--- config.mk ---
export PLATFORM = ihp-sg13g2
export DESIGN_NAME = anton_neopixel_apb_bridge
export DESIGN_NICKNAME = d
export VERILOG_FILES = /design/src/rtl/anton_neopixel_apb_bridge.sv
export SDC_FILE = /design/constraint.sdc
export NUM_CORES = 1
export LEC_CHECK = 0
export ABC_AREA = 1
export BUFFER_PORTS_ARGS = -buffer_cell sg13g2_buf_1
export CAP_MARGIN = 20
export CELL_PAD_IN_SITES_DETAIL_PLACEMENT = 1
export CELL_PAD_IN_SITES_GLOBAL_PLACEMENT = 2
export CORE_MARGIN = 20
export CORE_UTILIZATION = 28
export DETAILED_ROUTE_END_ITERATION = 16
export PLACE_DENSITY = 0.95
export RECOVER_POWER = 25
export SYNTH_ARGS = -nofsm -noshare
export SYNTH_HDL_FRONTEND = slang
export SYNTH_SLANG_ARGS = --single-unit
--- constraint.sdc ---
create_clock -name busClk -period 2.8 [get_ports busClk]
set_input_delay 0.56 -clock busClk [delete_from_list [all_inputs] [get_ports busClk]]
set_output_delay 0.56 -clock busClk [all_outputs]
set_load 0.02 [all_outputs]
--- src/rtl/anton_neopixel_apb_bridge.sv ---
// APB3 slave bridge onto the NeoPixel raw controller's byte-wide bus.
// Each word-aligned APB transfer becomes one single-cycle busWrite or
// busRead strobe. Reads wait for the controller's registered data.
// Illegal addresses are answered with PSLVERR and are never forwarded.
`ifndef BUFFER_END_DEFAULT
`define BUFFER_END_DEFAULT 255
`endif

module anton_neopixel_apb_bridge #(
  parameter int BUFFER_END = `BUFFER_END_DEFAULT
) (
  input  logic        busClk,
  input  logic        busReset,
  input  logic        PSEL,
  input  logic        PENABLE,
  input  logic        PWRITE,
  input  logic [15:0] PADDR,
  input  logic [31:0] PWDATA,
  output logic [31:0] PRDATA,
  output logic        PREADY,
  output logic        PSLVERR,
  output logic [13:0] busAddr,
  output logic [7:0]  busDataIn,
  output logic        busWrite,
  output logic        busRead,
  input  logic [7:0]  busDataOut
);

  localparam int BUFFER_BITS = $clog2(BUFFER_END + 1);

  localparam logic [2:0] S_IDLE      = 3'd0;
  localparam logic [2:0] S_WRITE     = 3'd1;
  localparam logic [2:0] S_READ      = 3'd2;
  localparam logic [2:0] S_READ_WAIT = 3'd3;
  localparam logic [2:0] S_RESP      = 3'd4;

  logic [2:0]  r_state;
  logic [31:0] r_rdata;
  logic        r_ready;
  logic        r_slverr;
  logic [13:0] r_addr;
  logic [7:0]  r_din;
  logic        r_write;
  logic        r_read;

  logic [13:0] w_addr;
  logic        w_buf_err;
  logic        w_reg_err;
  logic        w_err;
  logic        w_setup;
  logic        w_unused;

  assign w_addr  = PADDR[15:2];
  assign w_setup = PSEL && !PENABLE;

  // Byte-index and data-lane bits the controller never sees.
  assign w_unused = &{1'b0, PADDR[1:0], PWDATA[31:8]};

  // Pixel buffer range check: any bit above the buffer index width, or an
  // in-width index past the last valid byte, is out of range.
  generate
    if (BUFFER_BITS < 13) begin : g_buf_narrow
      localparam logic [BUFFER_BITS-1:0] BUF_END_L = BUFFER_BITS'(BUFFER_END);
      assign w_buf_err = (w_addr[12:BUFFER_BITS] != '0) ||
                         (w_addr[BUFFER_BITS-1:0] > BUF_END_L);
    end else begin : g_buf_full
      assign w_buf_err = (w_addr[12:0] > 13'(BUFFER_END));
    end
  endgenerate

  // Control space holds only four registers (word index 0x2000..0x2003).
  assign w_reg_err = (w_addr[12:2] != '0);
  assign w_err     = w_addr[13] ? w_reg_err : w_buf_err;

  // Transfer sequencer: strobes, wait states and response are all registered.
  always_ff @(posedge busClk or posedge busReset) begin
    if (busReset) begin
      r_state  <= S_IDLE;
      r_rdata  <= '0;
      r_ready  <= 1'b0;
      r_slverr <= 1'b0;
      r_addr   <= '0;
      r_din    <= '0;
      r_write  <= 1'b0;
      r_read   <= 1'b0;
    end else begin
      r_write  <= 1'b0;
      r_read   <= 1'b0;
      r_ready  <= 1'b0;
      r_slverr <= 1'b0;
      case (r_state)
        S_IDLE: begin
          // An access phase without a preceding setup phase is ignored.
          if (w_setup) begin
            r_addr  <= w_addr;
            r_din   <= PWDATA[7:0];
            r_rdata <= '0;
            if (w_err) begin
              r_state  <= S_RESP;
              r_ready  <= 1'b1;
              r_slverr <= 1'b1;
            end else if (PWRITE) begin
              r_state <= S_WRITE;
              r_write <= 1'b1;
            end else begin
              r_state <= S_READ;
              r_read  <= 1'b1;
            end
          end
        end
        S_WRITE: begin
          if (!PSEL) begin
            r_state <= S_IDLE;
          end else begin
            r_state <= S_RESP;
            r_ready <= 1'b1;
          end
        end
        S_READ: begin
          r_state <= PSEL ? S_READ_WAIT : S_IDLE;
        end
        S_READ_WAIT: begin
          // Controller data is valid one cycle after the read strobe.
          if (!PSEL) begin
            r_state <= S_IDLE;
          end else begin
            r_rdata <= {24'b0, busDataOut};
            r_state <= S_RESP;
            r_ready <= 1'b1;
          end
        end
        S_RESP: begin
          r_state <= S_IDLE;
        end
        default: begin
          r_state <= S_IDLE;
        end
      endcase
    end
  end

  assign PRDATA    = r_rdata;
  assign PREADY    = r_ready;
  assign PSLVERR   = r_slverr;
  assign busAddr   = r_addr;
  assign busDataIn = r_din;
  assign busWrite  = r_write;
  assign busRead   = r_read;

endmodule

==> results of run 1 <==
-- how the worst min path moves through the flow --
stage / endpoint / slack, ns
floorplan: PREADY$_DFF_PP0_ / 0.32
global placement: busAddr[10]$_DFFE_PP0P_ / 0.28
detailed placement: busAddr[10]$_DFFE_PP0P_ / 0.28
CTS: busAddr[10]$_DFFE_PP0P_ / 0.30
global route: busAddr[10]$_DFFE_PP0P_ / 0.32
finish: busAddr[10]$_DFFE_PP0P_ / 0.29
-- synth_stat cells --
cell type / count / area (um^2)
a21oi_1: 2 / 18.14
o21ai_1: 12 / 108.9
nand2b_1: 1 / 9.072
nor2_2: 1 / 10.89
nand4_1: 1 / 10.89
nand2_1: 11 / 79.83
inv_2: 1 / 7.258
nor3_2: 1 / 16.33
nand2_2: 2 / 21.77
nor3_1: 1 / 9.072
inv_1: 18 / 97.98
buf_8: 2 / 47.17
buf_4: 2 / 29.03
buf_1: 24 / 174.2
inv_4: 1 / 10.89
nand3_1: 13 / 117.9
nor2b_1: 1 / 9.072
dfrbpq_1: 37 / 1813
nor2_1: 7 / 50.80
tielo: 1 / 7.258
mux2_1: 18 / 326.6
-- kinds of logic after synthesis --
kind of cell | Yosys count
buffers and inverters | 48
AND/OR/NAND/NOR | 39
flip-flops | 37
multiplexers | 18
AO/OA/AOI/OAI | 14
other | 1
-- flip-flops by register name, indices dropped and copies added, names as in the netlist --
name,count
busAddr,14
PRDATA,8
busDataIn,8
r_state,3
PREADY,1
PSLVERR,1
busRead,1
busWrite,1
-- where the power goes --
group / internal, uW / switching, uW
Clock: 121 / 118
Combinational: 56.0 / 95.1
Sequential: 779 / 16.8
Total: 956 / 230
-- cell usage in the layout (no fill, tap or decap) --
master,n
nor3_1,1
inv_2,1
nand4_1,1
buf_1,79
nand2b_1,1
dfrbpq_1,37
nand3_1,13
tielo,24
buf_4,9
inv_4,1
nor2_2,1
nor2b_1,1
a21oi_1,2
nand2_1,11
o21ai_1,12
mux2_1,18
nand2_2,2
nor2_1,7
inv_1,21
nor3_2,1
-- routing by layer --
layer,wire length (um),vias to the layer above
Metal3,2846,6
Metal4,37,0
Metal1,-,662
Metal2,3640,497
Metal5,0,-
-- layout make-up --
type                    instances  area (um^2)  share of cell area
multi-input cells              71        789.3              0.2185
clock buffers                   9        130.6             0.03616
flip-flops and latches         37         1813              0.5018
inverters                      20        116.1             0.03214
tie cells                      24        174.2             0.04822
clock inverters                 3        16.33            0.004520
repair buffers                 79        573.4              0.1587
-- through the flow --
stage	setup WS [ns]	instances	power [uW]	instance area (um^2)
5_1_grt	1.245	243	1237	3612
3_3_place_gp	1.129	231	952.1	3467
3_5_place_dp	1.098	231	957.7	3467
2_1_floorplan	1.389	180	906.1	3143
4_1_cts	1.357	243	1198	3614
6_report	1.357	243	1186	3612
-- worst max-delay path: stages --
cell	delay, ns
buf_1	0.09
inv_1	0.05
nor2_2	0.08
nand2_2	0.18
nand2_2	0.10
buf_1	0.14
buf_1	0.17
nand3_1	0.10
o21ai_1	0.06
==> impl_results.md, run 1 <==
- Worst EP required: 2.89 ns
- Initial antenna violation count: 0
- Pwr dens: 328.4 nW/um^2
- Core region area: 10100 um^2
- Congestion Overflow GR: 0
- Routed length per instance: between 20 and 30 um
- Synthesis-to-finish area growth: 21.40%
- Metal4 Use GR: 0
- DRC viols: 0
- Tap Cells: 0
- HPWL Detailed: about 5500 um
- Vias in the first global route: 1322
- CP startpoint kind: input pin
- Max FO, Critical Path: 8
- Peak Freq: 0.6931 GHz
- Die area: 20470 um^2
- Post-synthesis mux area share: 0.1098
- Endpoints failing setup: 0
- Final slew viol count: 0
- Via-to-Cell Ratio: 4.794
- Critical R2R Launch: r_state[0]$_DFFE_PP0P_
- Maxcap violations: 0
- Clock slew at reported path FFs: around 0.040 ns
- R2r setup slk: 1.57 ns
- Post-Syn Area: about 3000 um^2
- Setup Fix Bufs, Post-CTS: 0
- # resized after CTS: 0
- Leak: 0.3919 uW
- Die Y-Extent: between 100 and 150 um
- Std cell rows: 26
- Worst hold path class: register to register
- Largest net degree at the start of global routing: 9
- Simple-gate share of the synthesized area: 0.1128
- Worst-Margin Slew: 0.2485 ns
- Clock skew: 0.004732 ns
- Compound-cell area share of the yosys netlist: 0.04268
- CTS Buffer Depth: 2
- Setup TNS: 0 ns
- Outcome: complete, no violations
- Antenna Nets Post-Route: 0
- Hold_sp: busAddr[10]$_DFFE_PP0P_
- DR vias: about 1200
- Reg-to-Reg End: PRDATA[4]$_DFFE_PP0P_
- H-tree Lvls: 3
- GRT Metal3 Usage: 0.07062
- Die X: 143.1 um
- GRT Max-Usage Layer: Metal2
- Maximum vdd drop: 2.506 mV
- Crit path launch: PSEL
- Largest family of logic cells by synthesized area: buffers and inverters
- Metal2 Usage GRT: 0.1139
- Slew headroom: 0.9009
- Global-route wire length before repair: ~9500 um
- Final Core Density: 0.3578
- Max-fanout violation count: 0
- Drt total wl: 6525 um
- Initial Utilization: 0.2948
- Initial DRC Count: 49
- Hold buffer count at cts: 0
- Skew-Pair Late Insertion Delay: around 0.22 ns
- Ratio of cells with drive above 1 in the final layout: 0.06173
- Fin crit period: 1.443 ns
- Register bit total from synthesis: 37
- XOR/XNOR Fraction of Synth Area: 0
- Tcrit/Tclk final: 0.5153
- RSZ-0062 raised after global routing: false
- Fin Hold WS: 0.2923 ns
- PortBufs: 68
- Clock tree sinks: 37
- Crit end category: register
- CTS tree: built
- GP Congestion: between 0.5 and 0.6
- Post-synthesis sequential area ratio: 0.6091
- Setup Crit Path Kind: input pin to register
- Final #Nets: 303
- Drt pass-1 iters: 4
- Io pins: approximately 120
- Final hold vios: 0
- Clk root buf: buf_4
- Worst EP arrival: 1.53 ns
- Antenna cells: 0
- Hold depth: 2
- Setup crit end: PRDATA[4]$_DFFE_PP0P_
- Ys Warns: 1
- Filler cell count: roughly 750
- Num CTS Buffers: 9
- Syn Inst Count: between 150 and 200
- Reg2Reg Depth: 7
- Total track usage: 0.04485
- Post-synth cell types: 21
- Avg Cell Area, Syn: 18.95 um^2
Power figures use the tool's default switching activity.
==> run 2, diff against run 1 <==
CORE_UTILIZATION = 26   (was 28)
PLACE_DENSITY = 0.92   (was 0.95)
clock period = 1.33 ns   (was 2.8 ns; I/O delays follow)
==> run 2 against run 1 <==
Clock skew is essentially flat. Clock-buffer cell count is the same. Via count grew 3.8%. Non-clock buffer count grew 2. Cell area grew 0.40%. Combinational power grew 110%. Utilization shrank 2.4 points. Sequential cell count is the same. Largest power group unchanged.
==> impl_results.md, run 2 (same netlist as run 1, synthesis figures left out) <==
- Clock skew: between 0.004 and 0.005 ns
- Highest Signal Layer: Metal4
- Peak Freq: slightly below 1 GHz
- Setup Crit Path Kind: register to register
- Synthesis-to-finish area growth: 21.89%
- Antenna cells: 0
- Antenna Nets Post-Route: 0
- Num CTS Buffers: 9
- Hold buffer count at cts: 0
- Maximum vdd drop: between 7 and 8 mV
- Commonest non-fill, non-tap cell in the layout: buf_1
- Crit end category: register
- Number of flip-flops under the largest register name: 14
- Metal4 WL: about 62 um
- Filler cell count: 801
- CP max stage delay: 0.21 ns
- Leak: 0.4444 uW
- PortBufs: 68
- Pwr dens: 689.4 nW/um^2
- # resized after CTS: 0
- CTS tree: built
- Worst EP required: 1.42 ns
- Largest net degree at the start of global routing: 9
- Core region area: 10880 um^2
- CTS Buffer Depth: 2
- Max FO, Critical Path: 8
- Congestion Overflow GR: 0
- Clk root buf: buf_4
- Clock tree sinks: 37
- HPWL Detailed: roughly 5600 um
- CP dominant cell by count: nand2_2
- Crit-path cells: nor3_2 > nand2_2 > nand2_2 > buf_1 > nand3_1 > o21ai_1
- Metal2 Wirelength: roughly 3700 um
- Worst hold path class: input pin to register
- Vias in the first global route: roughly 1400
- Die Y-Extent: 147.0 um
- Routed length per instance: 26.56 um
- Final hold vios: 0
- Slowest-stage cell, CP: dfrbpq_1
- Max-fanout violation count: 0
- Skew-Pair Late Insertion Delay: between 0.2 and 0.25 ns
- Tcrit/Tclk final: 0.7830
- Via-to-Cell Ratio: just under 5
- DR vias: 1209
- Global-route wire length before repair: 9820 um
- Maxcap violations: 0
- Worst-Margin Slew: 0.2322 ns
- Fin crit period: roughly 1.0 ns
- DRC viols: 0
- Commonest non-fill, non-tap cells in the layout: buf_1 (81), dfrbpq_1 (37), tielo (24)
- Worst EP arrival: 1.13 ns
- Die X: 147.0 um
- Initial antenna violation count: 0
- Final slew viol count: 0
- Total track usage: 0.04240
- GP Congestion: roughly 0.53
- Outcome: complete, no violations
- RSZ-0062 raised after global routing: false
- Setup Fix Bufs, Post-CTS: 0
- Initial DRC Count: 35
- CP startpoint kind: register
- Std cell rows: 27
- Metal3 WL post-DR: 2724 um
- Drt pass-1 iters: 4
- Tap Cells: 0
- H-tree Lvls: 3
- Clock slew at reported path FFs: around 0.040 ns
- Io pins: roughly 120
- Slew headroom: 0.9074
- Final instance area: between 3000 and 4000 um^2
- Final #Nets: 305
- Ratio of cells with drive above 1 in the final layout: 0.06122
- Setup TNS: 0 ns
- Die area: 21600 um^2
- Endpoints failing setup: 0
- Drt total wl: 6507 um
- Initial Utilization: 0.2736
- Placed Area: 3480 um^2
==> run 2: final cells by class <==
class / instances / area (um^2) / area share
Clock inverter: 3 / 16.33 / 0.004502
Clock buffer: 9 / 130.6 / 0.03602
Sequential cell: 37 / 1813 / 0.4998
Tie cell: 24 / 174.2 / 0.04802
Timing Repair Buffer: 81 / 587.9 / 0.1621
Multi-Input combinational cell: 71 / 789.3 / 0.2176
Inverter: 20 / 116.1 / 0.03202
==> run 2: path summary, 6_finish.rpt <==
path	from	cells after the start	end	slack [ns]
min	busDataOut[6]	3	PRDATA[6]$_DFFE_PP0P_	0.20
max reg2reg	r_state[0]$_DFFE_PP0P_	6	PRDATA[4]$_DFFE_PP0P_	0.29
min in group asynchronous	busReset	2	busDataIn[6]$_DFFE_PP0P_	0.38
max	r_state[0]$_DFFE_PP0P_	6	PRDATA[4]$_DFFE_PP0P_	0.29
min reg2reg	busAddr[8]$_DFFE_PP0P_	2	busAddr[8]$_DFFE_PP0P_	0.30
max in group asynchronous	busReset	3	busAddr[10]$_DFFE_PP0P_	0.65
==> run 2: routing by layer <==
| metal | up-vias | GRT usage |
|---|---|---|
| Metal1 | 663 | - |
| Metal2 | 540 | 0.1119 |
| Metal3 | 6 | 0.06360 |
| Metal4 | 0 | 0 |
| Metal5 | - | 0 |
==> run 2: report_power, final <==
group | internal, uW | switching, uW
registers | 1640 | 34.3
clock network | 254 | 253
logic | 119 | 199
==> run 2: critical path: cells and delay by family, from the launching register on <==
| kind | cells | cell delay [ns] |
|---|---|---|
| AND/OR/NAND/NOR | 4 | 0.49 |
| AO/OA/AOI/OAI | 1 | 0.05 |
| buffers and inverters | 1 | 0.17 |
| flip-flops | 1 | 0.21 |
==> run 2: metrics by stage <==
stage	hold WS [ns]	util	total power, uW	instances	worst slack (ns)
6_report	0.2049	0.3335	2500	245	0.2886
5_1_grt	0.1989	0.3335	2603	245	0.1374
4_1_cts	0.1972	0.3335	2523	245	0.2577
3_5_place_dp	0.2822	0.3200	2016	233	0.09422
3_3_place_gp	0.2776	0.3200	2006	233	0.1243
2_1_floorplan	0.3187	-	1907	180	0.2131
==> run 3, diff against run 2 <==
ABC_AREA = 0   (was 1)
CORE_UTILIZATION = 27   (was 26)
PLACE_DENSITY = 0.93   (was 0.92)
clock period = 1 ns   (was 1.33 ns; I/O delays follow)
==> run 3 against run 2 <==
Cell area is 0.40% higher. Register-to-register slack worse by 0.23 ns. Area after synthesis is 0.98% lower. Critical path depth unchanged. Global-route usage rose by 0.19 points. Synthesized cell count fell by 13%. Critical path type unchanged.
==> impl_results.md, run 3 <==
- Clock slew at reported path FFs: about 0.040 ns
- Setup Crit Path Kind: register to register
- Worst EP required: 1.10 ns
- CTS tree: built
- Synthesis-to-finish area growth: 23.58%
- Pwr dens: 928.0 nW/um^2
- PortBufs: 68
- Register bit total from synthesis: 37
- RSZ-0062 raised after global routing: false
- Commonest non-fill, non-tap cells in the layout: buf_1 (77), dfrbpq_1 (36), tielo (24)
- Placed Area: 3496 um^2
- Post-synthesis sequential area ratio: 0.6151
- Drt pass-1 iters: 4
- CP startpoint kind: register
- Clk root buf: buf_4
- Skew-Pair Late Insertion Delay: 0.23 ns
- Congestion Overflow GR: 0
- GP Congestion: 0.5596
- Std cell rows: 26
- Clock skew: roughly 0.0041 ns
- Endpoints failing setup: 0
- Reg-to-Reg End: PRDATA[6]$_DFFE_PP0P_
- Via-to-Cell Ratio: 5.031
- XOR/XNOR Fraction of Synth Area: 0
- Register share of total power: 0.661
- Initial antenna violation count: 0
- H-tree Lvls: 3
- Tcrit/Tclk final: 0.9428
- Maximum vdd drop: 3.822 mV
- Peak Freq: 1.061 GHz
- P_int: 2728 uW
- Global-route wire length before repair: slightly below 10000 um
- Share of the synthesized area in the top cell type: 0.6151
- Worst hold path class: input pin to register
- Syn Inst Count: between 100 and 150
- Initial Utilization: 0.2878
- DR vias: 1142
- Simple-gate share of the synthesized area: 0.08190
- Final instance area: 3642 um^2
- Drt total wl: ~6600 um
- Final Core Density: 0.3557
- Setup Fix Bufs, Post-CTS: 0
- Ratio of cells with drive above 1 in the final layout: 0.1894
- Fin crit period: 0.9428 ns
- Crit path launch: r_state[1]$_DFFE_PP0P_
- Final slew viol count: 0
- Tap Cells: 0
- CTS Buffer Depth: 2
- DRC viols: 0
- Post-synthesis mux area share: 0.1484
- Largest area contributor in the netlist: dfrbpq_1
- Number of flip-flops under the largest register name: 14
- Io pins: around 120
- Post-Syn Area: 2947 um^2
- Clock tree sinks: 37
- Ys Warns: 1
- Crit end category: register
- Slew headroom: 0.9086
- Post-synth cell types: 23
- HPWL Detailed: approximately 5500 um
- Leak: 0.4083 uW
- Logic pwr share: 0.137
- Most frequent cell after synthesis: dfrbpq_1
- R2r setup slk: 0.06 ns
- Largest net degree at the start of global routing: 9
- Max FO, Critical Path: 8
- Compound-cell area share of the yosys netlist: 0.05234
- Critical R2R Launch: r_state[1]$_DFFE_PP0P_
- Worst-Margin Slew: roughly 0.23 ns
- Maxcap violations: 0
- Routed length per instance: 29.02 um
- Num CTS Buffers: 9
- Switching power: 650.6 uW
- Clock power share: 0.201
- Avg Cell Area, Syn: approximately 22 um^2
- Max-fanout violation count: 0
- Post-synth top flop: dfrbpq_1
- Total track usage: 0.04429
- Core region area: 10240 um^2
- Outcome: complete, no violations
- Antenna Nets Post-Route: 0
- Largest family of logic cells by synthesized area: multiplexers
- Die area: 20870 um^2
- Commonest non-fill, non-tap cell in the layout: buf_1
- Antenna cells: 0
- Die Y-Extent: 144.5 um
- Die X: 144.5 um
- Setup crit end: PRDATA[6]$_DFFE_PP0P_
- Reg2Reg Depth: 6
- Sw frac: 0.1925
- Final hold vios: 0
- Most frequent cells after synthesis: dfrbpq_1 (37), buf_1 (24), mux2_2 (21)
- Largest cells by area after synthesis: dfrbpq_1 (62%), mux2_2 (14%), buf_1 (5.9%)
- Vias in the first global route: 1296
- Worst EP arrival: 1.04 ns
- Final #Nets: 287
- Initial DRC Count: 39
## run 3: cell count changes after synthesis, moves of 2 or more
cell,change
buf_4,-2
mux2_2,+21
mux2_1,-17
nand2_1,-8
a21oi_2,+2
a21o_1,+2
inv_1,-9
a21oi_1,-2
nand3_1,-4
nor2_1,-6
nand2_2,-2
## run 3: stage by stage
step	power [uW]	setup WS (ns)	cells	TNS, ns	hold slack (ns)
after floorplan	2575	0.07474	159	0	0.2587
after global placement	2719	-0.04094	215	-0.2493	0.2864
after detailed placement	2730	-0.03657	215	-0.3038	0.2890
after CTS	3415	0.02504	227	0	0.1253
after global routing	3509	0.002224	227	0	0.1147
final	3379	0.05719	227	0	0.1373
## run 3: per-layer routing
| layer | vias up | wire length, um | GRT usage |
|---|---|---|---|
| Metal5 | - | 0 | 0 |
| Metal2 | 510 | 3424 | 0.1021 |
| Metal3 | 6 | 3149 | 0.07762 |
| Metal4 | 0 | 14 | 0 |
| Metal1 | 626 | - | - |
## run 3: logic make-up (layout without fill, tap and decap cells)
group / Yosys count / after routing
and+or+nand+nor: 25 / 25
other: 1 / 24
AOI/OAI and AO/OA: 15 / 15
buffers and inverters: 36 / 104
DFF: 37 / 37
muxes: 22 / 22
## run 3: what timing repair did
| action | CTS | global route |
|---|---|---|
| resized for setup | 0 | 2 |
| setup endpoints to repair | 0 | 2 |
| hold buffers | 0 | 0 |
## run 3: worst min path at each step
stage / from / end / slack [ns] / depth (start not counted)
floorplan: PWRITE / busRead$_DFF_PP0_ / 0.26 / 1
global placement: PRDATA[2]$_DFFE_PP0P_ / PRDATA[2]$_DFFE_PP0P_ / 0.29 / 2
finish: busDataOut[1] / PRDATA[1]$_DFFE_PP0P_ / 0.14 / 3
global route: busDataOut[2] / PRDATA[2]$_DFFE_PP0P_ / 0.11 / 3
detailed placement: PRDATA[3]$_DFFE_PP0P_ / PRDATA[3]$_DFFE_PP0P_ / 0.29 / 2
CTS: busDataOut[1] / PRDATA[1]$_DFFE_PP0P_ / 0.13 / 3
## run 3: cell type report
| type | count | area [um^2] |
|---|---|---|
| Clock buffer | 9 | 130.6 |
| Clock inverter | 3 | 16.33 |
| Fill cell | 730 | 6595 |
| Inverter | 9 | 48.99 |
| Multi-Input combinational cell | 62 | 832.8 |
| Sequential cell | 37 | 1814 |
| Tie cell | 24 | 174.2 |
| Timing Repair Buffer | 83 | 624.2 |
## run 3: power by group through the flow
stage                     sequential, uW  clock (uW)  combinational, uW
final                               2230         681                465
after global routing                2250         753                508
after CTS                           2240         704                473
after detailed placement            2260           0                473
after global placement              2250           0                465
after floorplan                     2340           0                231
## run 3: critical path: stages, from the launching register on
cell and delay (ns):
dfrbpq_2 0.19, or3_2 0.19, buf_1 0.09, a21oi_2 0.08, buf_4 0.14, nand3_1 0.09, o21ai_1 0.05
